`src/rtl/score_keeper.sv`:
```
`default_nettype none
// ============================================================================
// Module      : score_keeper
// Description : Game-side score producer for the two-digit score display.
//               Synchronizes and debounces the dance-pad lanes, opens a
//               per-lane judgment window on each note_due pulse, grades
//               presses as perfect / good / miss, and accumulates a
//               saturating score and combo under an IDLE/PLAYING/DONE FSM.
// Ports       : clk, reset (async, active-high)
//               pad_raw[LANES]   raw pad switches (asynchronous)
//               note_due[LANES]  arrow-at-target pulses from the sequencer
//               start, song_end  song control pulses
//               score[9], combo[8]                      registered totals
//               hit_pulse/perfect_pulse/miss_pulse      per-lane judgments
//               playing                                  high in PLAYING
// Revision    : 1.0  initial release
// ============================================================================
module score_keeper #(
    parameter int LANES           = 4,
    parameter int DEBOUNCE_CYCLES = 200000,
    parameter int WINDOW_CYCLES   = 4000000,
    parameter int PERFECT_CYCLES  = 1600000,
    parameter int MAX_SCORE       = 99
) (
    input  logic             clk,
    input  logic             reset,
    input  logic [LANES-1:0] pad_raw,
    input  logic [LANES-1:0] note_due,
    input  logic             start,
    input  logic             song_end,
    output logic [8:0]       score,
    output logic [7:0]       combo,
    output logic [LANES-1:0] hit_pulse,
    output logic [LANES-1:0] perfect_pulse,
    output logic [LANES-1:0] miss_pulse,
    output logic             playing
);

    localparam int CW = (DEBOUNCE_CYCLES > 1) ? $clog2(DEBOUNCE_CYCLES) : 1;
    localparam int AW = (WINDOW_CYCLES > 1) ? $clog2(WINDOW_CYCLES) : 1;
    localparam int PW = $clog2(2 * LANES + 1);
    localparam int HW = $clog2(LANES + 1);

    localparam logic [CW-1:0] c_db_last  = CW'(DEBOUNCE_CYCLES - 1);
    localparam logic [AW-1:0] c_age_last = AW'(WINDOW_CYCLES - 1);
    localparam logic [AW-1:0] c_perfect  = AW'(PERFECT_CYCLES);

    typedef enum logic [1:0] {
        ST_IDLE    = 2'd0,
        ST_PLAYING = 2'd1,
        ST_DONE    = 2'd2
    } state_t;

    state_t           state_q, state_d;
    logic [LANES-1:0] sync1_q, sync1_d, sync2_q, sync2_d;
    logic [LANES-1:0] db_q, db_d, db_prev_q, db_prev_d;
    logic [CW-1:0]    cnt_q [LANES];
    logic [CW-1:0]    cnt_d [LANES];
    logic [LANES-1:0] open_q, open_d;
    logic [AW-1:0]    age_q [LANES];
    logic [AW-1:0]    age_d [LANES];
    logic [LANES-1:0] hit_q, hit_d, perf_q, perf_d, miss_q, miss_d;
    logic [8:0]       score_q, score_d;
    logic [7:0]       combo_q, combo_d;
    logic             playing_q, playing_d;

    logic [LANES-1:0] press;
    logic             clear_game, close_all, judge_en;
    logic [PW-1:0]    pts;
    logic [HW-1:0]    hits;
    logic [9:0]       score_sum;
    logic [8:0]       combo_sum;

    // Input conditioning: 2-FF synchronizer then per-lane stability counter.
    always_comb begin
        sync1_d   = pad_raw;
        sync2_d   = sync1_q;
        db_d      = db_q;
        db_prev_d = db_q;
        for (int i = 0; i < LANES; i++) begin
            cnt_d[i] = '0;
            if (sync2_q[i] != db_q[i]) begin
                if (cnt_q[i] == c_db_last) begin
                    db_d[i] = sync2_q[i];
                end else begin
                    cnt_d[i] = cnt_q[i] + CW'(1);
                end
            end
        end
        press = db_q & ~db_prev_q;
    end

    // Game FSM. start takes priority over song_end in every state.
    always_comb begin
        state_d    = state_q;
        clear_game = 1'b0;
        close_all  = 1'b0;
        case (state_q)
            ST_IDLE: begin
                if (start) begin
                    state_d    = ST_PLAYING;
                    clear_game = 1'b1;
                end
            end
            ST_PLAYING: begin
                if (start) begin
                    clear_game = 1'b1;
                end else if (song_end) begin
                    state_d   = ST_DONE;
                    close_all = 1'b1;
                end
            end
            ST_DONE: begin
                if (start) begin
                    state_d    = ST_PLAYING;
                    clear_game = 1'b1;
                end
            end
            default: state_d = ST_IDLE;
        endcase
        playing_d = (state_d == ST_PLAYING);
        // Judgments are dropped on the cycle the game is cleared or ended.
        judge_en  = (state_q == ST_PLAYING) && !clear_game && !close_all;
    end

    // Per-lane windows, judgments and score/combo arithmetic.
    always_comb begin
        open_d    = open_q;
        hit_d     = '0;
        perf_d    = '0;
        miss_d    = '0;
        pts       = '0;
        hits      = '0;
        score_d   = score_q;
        combo_d   = combo_q;
        for (int i = 0; i < LANES; i++) begin
            age_d[i] = age_q[i];
            if (judge_en) begin
                hit_d[i]  = open_q[i] & press[i];
                perf_d[i] = open_q[i] & press[i] & (age_q[i] < c_perfect);
                // A new note on an open window judges the old one now.
                miss_d[i] = open_q[i] & ~press[i] &
                            (note_due[i] | (age_q[i] == c_age_last));
                if (note_due[i]) begin
                    open_d[i] = 1'b1;
                    age_d[i]  = '0;
                end else if (hit_d[i] | miss_d[i]) begin
                    open_d[i] = 1'b0;
                    age_d[i]  = '0;
                end else if (open_q[i]) begin
                    age_d[i] = age_q[i] + AW'(1);
                end
            end else if (clear_game | close_all) begin
                open_d[i] = 1'b0;
                age_d[i]  = '0;
            end
            if (hit_d[i]) begin
                pts  = pts + (perf_d[i] ? PW'(2) : PW'(1));
                hits = hits + HW'(1);
            end
        end

        score_sum = {1'b0, score_q} + 10'(pts);
        combo_sum = {1'b0, combo_q} + 9'(hits);
        if (clear_game) begin
            score_d = '0;
            combo_d = '0;
        end else if (judge_en) begin
            score_d = (score_sum > 10'(MAX_SCORE)) ? 9'(MAX_SCORE) : score_sum[8:0];
            if (|miss_d) begin
                combo_d = '0;
            end else begin
                combo_d = (combo_sum > 9'd255) ? 8'hFF : combo_sum[7:0];
            end
        end
    end

    always_ff @(posedge clk or posedge reset) begin
        if (reset) begin
            state_q   <= ST_IDLE;
            sync1_q   <= '0;
            sync2_q   <= '0;
            db_q      <= '0;
            db_prev_q <= '0;
            open_q    <= '0;
            hit_q     <= '0;
            perf_q    <= '0;
            miss_q    <= '0;
            score_q   <= '0;
            combo_q   <= '0;
            playing_q <= 1'b0;
            for (int i = 0; i < LANES; i++) begin
                cnt_q[i] <= '0;
                age_q[i] <= '0;
            end
        end else begin
            state_q   <= state_d;
            sync1_q   <= sync1_d;
            sync2_q   <= sync2_d;
            db_q      <= db_d;
            db_prev_q <= db_prev_d;
            open_q    <= open_d;
            hit_q     <= hit_d;
            perf_q    <= perf_d;
            miss_q    <= miss_d;
            score_q   <= score_d;
            combo_q   <= combo_d;
            playing_q <= playing_d;
            for (int i = 0; i < LANES; i++) begin
                cnt_q[i] <= cnt_d[i];
                age_q[i] <= age_d[i];
            end
        end
    end

    assign score         = score_q;
    assign combo         = combo_q;
    assign hit_pulse     = hit_q;
    assign perfect_pulse = perf_q;
    assign miss_pulse    = miss_q;
    assign playing       = playing_q;

endmodule
`default_nettype wire

```
`config.mk`:
```
export PLATFORM = ihp-sg13g2
export DESIGN_NAME = score_keeper
export DESIGN_NICKNAME = d
export VERILOG_FILES = /design/src/rtl/score_keeper.sv
export SDC_FILE = /design/constraint.sdc
export NUM_CORES = 1
export LEC_CHECK = 0
export ABC_AREA = 1
export ABC_CLOCK_PERIOD_IN_PS = 5700
export BUFFER_PORTS_ARGS = -buffer_cell sg13g2_buf_2
export CORE_MARGIN = 20
export CORE_UTILIZATION = 55
export CTS_CLUSTER_DIAMETER = 80
export CTS_CLUSTER_SIZE = 6
export DETAILED_ROUTE_END_ITERATION = 12
export PLACE_DENSITY = 0.75
export SLEW_MARGIN = 0
export SYNTH_ARGS = -nofsm -noshare
export SYNTH_HDL_FRONTEND = slang
export SYNTH_SLANG_ARGS = --single-unit
```
`constraint.sdc`:
```
create_clock -name clk -period 5.7 [get_ports clk]
set_input_delay 0.855 -clock clk [delete_from_list [all_inputs] [get_ports clk]]
set_output_delay 0.855 -clock clk [all_outputs]
set_load 0.02 [all_outputs]
```
==> impl_results.md, run 1 <==
- Post-CTS setup buffer count: 0
- Synth Register Bits: 209
- Area share of the largest cell type after synthesis: 55.1%
- Nets: 1362
- Hold_ws: 0.191 ns
- Clock Root Buffer: buf_8
- Flop pwr share: 54.3%
- Initial Utilization: 57.0%
- Final Wtd Congestion: 0.509
- Top Ports: 42
- CP Launch Type: input pin
- Worst vdd ir: 3560 uV
- Leakage: 836 nW
- Total CTS buffers: 44
- Synth area leader: dfrbpq_1
- Ys flop type: dfrbpq_1
- Final period util: 52.7%
- Min Tclk post-route: 3.01 ns
- Synth Cell Area: 0.0186 mm^2
- Share of layout cells above drive strength 1: 10.8%
- Internal power: 3.18 mW
- Pwr Density: 177 mW/mm^2
- Skew final: 0.0104 ns
- Mapped Cells: 1232
- Worst Tran Pin Value: 0.296 ns
- WL per Instance: 21.2 um
- # diodes: 0
- Most used cell, CP: nor2_1
- Post-cts resize count: 0
- Setup violators final: 0
- Fin. Hold Viols: 0
- Fin cells: 1354
- YS warnings: 1
- CP bufs+invs: 6
- Clock Tree Buf Depth: 3
- Die width: 224 um
- Yosys cell types: 30
- Max-cap violations: 0
- Hold Buf Count CTS: 0
- Avg Cell Area, Syn: 15.1 um^2
- H-tree depth: 3
- Clock power frac: 42.8%
- Clock sink count: 209
- Fmax: 0.333 GHz
- Crit-path slowest cell: buf_1
- Die Y: 224 um
- Layout overhead on the synthesized area: 14.1%
- Well Taps: 0
- DRT iter0 DRCs: 299
- Vias in the first global route: 8196
- Switching share of power: 15.1%
- Worst-skew pair later-pin latency: 0.30 ns
- CP arrival: 3.16 ns
- Hold Crit Class: reg2reg
- Dpl cells: 1304
- Final WL: 28.7 mm
- First-pass DRT Iterations: 4
- Max-fanout violation count: 0
- First-pass GRT wire length: 47.6 mm
- Via count: 7978
- GRT overflow: 0
- Total negative setup slack: 0 ns
- Core area: 0.0326 mm^2
- Combinational share of power: 2.8%
- NetSw: 0.566 mW
- Run status: completed
- Synth top cells by count: dfrbpq_1 (209), inv_1 (195), nor2_1 (189), nand2_1 (170), nor3_1 (124)
- Vias per inst: 5.89
- Worst slew margin: 88.2%
- IO Port Bufs: 39
- Cell Rows: 47
- Post-synthesis sequential area ratio: 55.1%
- # DRC: 0
- Largest cells by area after synthesis: dfrbpq_1 (55%), nor2_1 (7.4%), nand2_1 (6.6%)
- Worst path required time: 5.86 ns
- Worst setup EP type: register
- Final HPWL DP: 21.6 mm
- Post-route ant nets: 0
- GRT Total Usage: 7.64%
- Die area: 0.0501 mm^2
- Initial antenna violation count: 0
- Pins Over Slew Limit: 0
- Crit path max-delay family: simple AND/OR/NAND/NOR gates
- Pin count of the biggest net entering global routing: 9
- CTS clk-pin slew, worst paths: 0.02 ns
- Crit Path Class: in2reg
- CP max stage delay: 0.18 ns
- RSZ-0062 raised after global routing: no
- Most common cell in the netlist: dfrbpq_1
- Worst-path fanout max: 8
- CTS tree: built
==> metrics by stage <==
stage	util [%]	setup slack, ns	power, mW	instance area (um^2)
after global placement	58.8	2.59	2.16	19200
after global routing	65.1	2.41	3.84	21200
after CTS	65.1	2.73	3.76	21200
final	65.1	2.69	3.75	21200
after floorplan	-	1.10	2.14	18600
after detailed placement	58.8	2.43	2.16	19200
==> path summary, 6_finish.rpt <==
check,end,cells after the start,slack [ns],startpoint
worst max-delay path,combo[0],25,2.69,start
worst min-delay path,sync2_q[2],0,0.19,sync1_q[2]
worst max register to register,combo[0],25,3.06,state_q[0]
worst min register to register,sync2_q[2],0,0.19,sync1_q[2]
max in group asynchronous,age_q[85],7,3.59,reset
min in group asynchronous,cnt_q[1],2,0.87,reset
==> state kept, by name, summed over array words and instances, names as in the netlist <==
| register | flops |
|---|---|
| age_q | 88 |
| cnt_q | 72 |
| combo | 8 |
| db_prev_d | 4 |
| db_prev_q | 4 |
| hit_pulse | 4 |
| miss_pulse | 4 |
| open_q | 4 |
| perfect_pulse | 4 |
| score | 7 |
| state_q | 2 |
| sync1_q | 4 |
| sync2_q | 4 |
==> cell type report <==
class | instances | area [um^2]
Inverter | 208 | 1160
Multi-Input combinational cell | 798 | 7050
Fill cell | 1597 | 11400
Clock inverter | 1 | 5.44
Timing Repair Buffer | 87 | 702
Clock buffer | 49 | 2030
Sequential cell | 209 | 10200
Tie cell | 2 | 14.5
==> cells by family (layout without fill, tap and decap cells) <==
group,count (synthesis),count (layout),share of synthesized area [%]
compound gates,100,100,5.23
xor+xnor,36,36,2.81
buf+inv,224,345,6.87
flops,209,209,55.1
mux,2,2,0.195
other cells,1,2,0.0391
simple gates,660,660,29.7
==> layout by cell type (no fill, tap or decap) <==
cell	n
a21o_1	3
nor2b_2	1
tielo	2
mux2_1	2
o21ai_1	43
a221oi_1	5
and3_1	11
and2_1	4
buf_16	40
nor2b_1	22
nand3b_1	1
nand3_1	57
nand2_2	24
xor2_1	11
nor4_1	19
nand2b_1	8
nor2_1	189
buf_8	9
nand4_1	14
nor3_1	124
buf_1	48
a21oi_2	4
inv_1	196
a21oi_1	43
dfrbpq_1	209
xnor2_1	25
nor2_2	15
a22oi_1	2
buf_2	39
nor3_2	1
inv_2	13
nand2_1	170
==> routing by layer <==
| metal | GRT usage [%] | share of wire (%) | vias up | wire length [um] |
|---|---|---|---|---|
| Metal1 | - | - | 4350 | - |
| Metal2 | 19.3 | 56 | 3519 | 16000 |
| Metal3 | 12.0 | 43 | 104 | 12300 |
| Metal4 | 0.0174 | 1.5 | 5 | 423 |
| Metal5 | 0 | 0.21 | - | 61 |
==> power by group through the flow <==
stage / clock network (mW) / registers [mW] / logic (mW)
after floorplan: 0 / 2.07 / 0.0732
after global placement: 0 / 2.05 / 0.105
after detailed placement: 0 / 2.05 / 0.107
after CTS: 1.62 / 2.04 / 0.108
after global routing: 1.68 / 2.04 / 0.120
final: 1.61 / 2.04 / 0.107
==> worst reg2reg max path, stage delays in order (launching register included) <==
cell,delay (ns)
dfrbpq_1,0.23
inv_2,0.05
nor2_2,0.07
nand2_2,0.12
buf_1,0.19
inv_1,0.14
nand2_2,0.11
nor2_1,0.11
a21oi_1,0.06
xnor2_1,0.11
nand2_1,0.10
xnor2_1,0.14
xor2_1,0.13
nor2b_1,0.07
nor2_1,0.06
nor2_1,0.06
a21oi_1,0.06
nor2_2,0.08
inv_1,0.04
nor2_1,0.09
inv_1,0.05
nor2_1,0.11
nand2_2,0.08
nor2_1,0.08
inv_2,0.07
a21oi_1,0.09
(Power assumes the default switching activity.)
==> run 2: changes to the inputs <==
ABC_CLOCK_PERIOD_IN_PS = 2800   (was 5700)
clock period = 2.8 ns   (was 5.7 ns; I/O delays follow)
==> run 2 against run 1 <==
  * Register-to-register slack got worse by 2.7 ns
  * Global-route usage rose by 0.24 points
  * First-iteration DRC count grew 14%
  * Sequential share of layout area decreased by 0.26 points
  * Total power rose by 100%
  * Die area did not move
  * Clock power increased by 100%
  * Worst setup slack worse by 2.3 ns
  * Clock skew is 0.0015 ns lower
  * Combinational power increased by 110%
  * Final cell count up 1.1%
  * Cell area grew 0.54%
  * Critical path type is now reg2reg
  * Critical endpoint is now combo[2]
==> impl_results.md, run 2 (synthesized netlist as in run 1, its figures left out) <==
- Nets: 1377
- CP startpoint: db_prev_d[2]
- Initial antenna violation count: 0
- Layout overhead on the synthesized area: 14.7%
- Pin count of the biggest net entering global routing: 9
- Via count: 8142
- CP bufs+invs: 3
- Post-CTS setup buffer count: 0
- Leakage: 832 nW
- First-pass DRT Iterations: 4
- Final period util: 86.8%
- Combinational share of power: 3.0%
- Post-route ant nets: 0
- Total CTS buffers: 44
- R2r startpoint: db_prev_d[2]
- Total negative setup slack: 0 ns
- Top Ports: 42
- Cell area after placement: 0.0193 mm^2
- Clock sink count: 209
- Dpl cells: 1319
- Clock Root Buffer: buf_8
- Min Tclk post-route: 2.43 ns
- GRT Total Usage: 7.88%
- Die area: 0.0501 mm^2
- Fin. Hold Viols: 0
- Crit path max-delay family: simple AND/OR/NAND/NOR gates
- Core area: 0.0326 mm^2
- Clock Tree Buf Depth: 3
- Crit Path Class: reg2reg
- Flop pwr share: 54.2%
- Pre-CTS setup slack: 0.184 ns
- Hold_ws: 0.192 ns
- Final HPWL DP: 22.0 mm
- CTS clk-pin slew, worst paths: 0.02 ns
- CP max stage delay: 0.22 ns
- Most used cell, CP: nor2_1
- Post-Route Utilization: 65.4%
- Well Taps: 0
- Worst path required time: 2.96 ns
- Routed Metal3 length: 12.7 mm
- Initial Utilization: 57.0%
- Fmax: 0.411 GHz
- # diodes: 0
- CTS tree: built
- NetSw: 1.16 mW
- Skew final: 0.00888 ns
- RSZ-0062 raised after global routing: no
- Sequential Area: 0.0102 mm^2
- IO Port Bufs: 39
- Fillers: 1577
- # DRC: 0
- Metal4 wire length: 665 um
- Worst-skew pair later-pin latency: 0.30 ns
- Cell Rows: 47
- Worst Tran Pin Value: 0.336 ns
- Hold Buf Count CTS: 0
- Worst slew margin: 86.6%
- Vias in the first global route: 8184
- Worst vdd ir: 8800 uV
- Crit-path slowest cell: dfrbpq_1
- DRT iter0 DRCs: 342
- Internal power: 6.48 mW
- Max-cap violations: 0
- Commonest non-fill, non-tap cell in the layout: dfrbpq_1
- Pins Over Slew Limit: 0
- Hold Crit Class: reg2reg
- Tot Pwr: 7.65 mW
- GRT overflow: 0
- Share of layout cells above drive strength 1: 10.9%
- Crit-path cells: nand2b_1 -> nor2_1 -> nand2_2 -> nor2_1 -> a21oi_1 -> xnor2_1 -> nand2_1 -> xnor2_1 -> xor2_1 -> nor2b_1 -> nor2_1 -> nor2_1 -> a21oi_1 -> nor2_2 -> inv_1 -> nor2_1 -> inv_1 -> nor2_1 -> nand2_2 -> nor2_1 -> inv_2 -> a21oi_1
- Vias per inst: 5.95
- Fin cells: 1369
- Final WL: 29.6 mm
- Clock power frac: 42.8%
- Worst-path fanout max: 6
- CP arrival: 2.59 ns
- Multi-input combinational cell area: 0.00705 mm^2
- Most frequent cells in the layout: dfrbpq_1 (209), inv_1 (194), nor2_1 (189)
- Biggest register: age_q
- Metal2 WL: 16.2 mm
- WL per Instance: 21.6 um
- Worst setup EP type: register
- Die width: 224 um
- Die Y: 224 um
- Hold path start: sync1_q[1]
- Pwr Density: 359 mW/mm^2
- Fin area: 0.0213 mm^2
- Max FFs per register: 88
- Setup violators final: 0
- First-pass GRT wire length: 48.9 mm
- Final worst setup slack: 0.368 ns
- H-tree depth: 3
- Final Wtd Congestion: 0.507
- Max-fanout violation count: 0
- CP Launch Type: register
- Switching share of power: 15.2%
- Run status: completed
==> run 2: layout make-up <==
type | instances | share of cell area (%)
clock buffers | 49 | 9.51
clock inverters | 1 | 0.0255
inverters | 208 | 5.44
multi-input cells | 798 | 33.1
flip-flops and latches | 209 | 48.1
tie cells | 2 | 0.0681
repair buffers | 102 | 3.81
==> run 2: path summary, 6_finish.rpt <==
kind	to	slack (ns)	cells past startpoint
max	combo[2]	0.37	22
min	sync2_q[1]	0.19	0
max reg2reg	combo[2]	0.37	22
min reg2reg	sync2_q[1]	0.19	0
max in group asynchronous	age_q[85]	1.62	5
min in group asynchronous	cnt_q[65]	0.40	2
==> run 2: power groups by stage <==
stage / Combinational [mW] / Sequential, mW / Clock (mW)
after global routing: 0.260 / 4.15 / 3.41
final: 0.230 / 4.15 / 3.27
after detailed placement: 0.228 / 4.18 / 0
after floorplan: 0.149 / 4.18 / 0
after CTS: 0.231 / 4.15 / 3.29
after global placement: 0.225 / 4.17 / 0
==> run 2: layer usage <==
layer | GRT usage (%) | up-vias | share of wire, %
Metal1 | - | 4381 | -
Metal5 | 0 | - | 0.020
Metal4 | 0.122 | 2 | 2.2
Metal2 | 19.9 | 3642 | 55
Metal3 | 12.4 | 117 | 43
==> run 2: timing repair <==
item / 4_1_cts / 5_1_grt
endpoints found under the setup margin: 0 / 3
hold endpoints to repair: 0 / 0
gates resized for setup: 0 / 1
==> run 2: worst reg2reg max path: stages, from the launching register on <==
cell,delay (ns)
dfrbpq_1,0.22
nand2b_1,0.14
nor2_1,0.18
nand2_2,0.12
nor2_1,0.10
a21oi_1,0.06
xnor2_1,0.12
nand2_1,0.10
xnor2_1,0.14
xor2_1,0.14
nor2b_1,0.09
nor2_1,0.07
nor2_1,0.06
a21oi_1,0.07
nor2_2,0.09
inv_1,0.05
nor2_1,0.09
inv_1,0.05
nor2_1,0.09
nand2_2,0.08
nor2_1,0.08
inv_2,0.07
a21oi_1,0.08
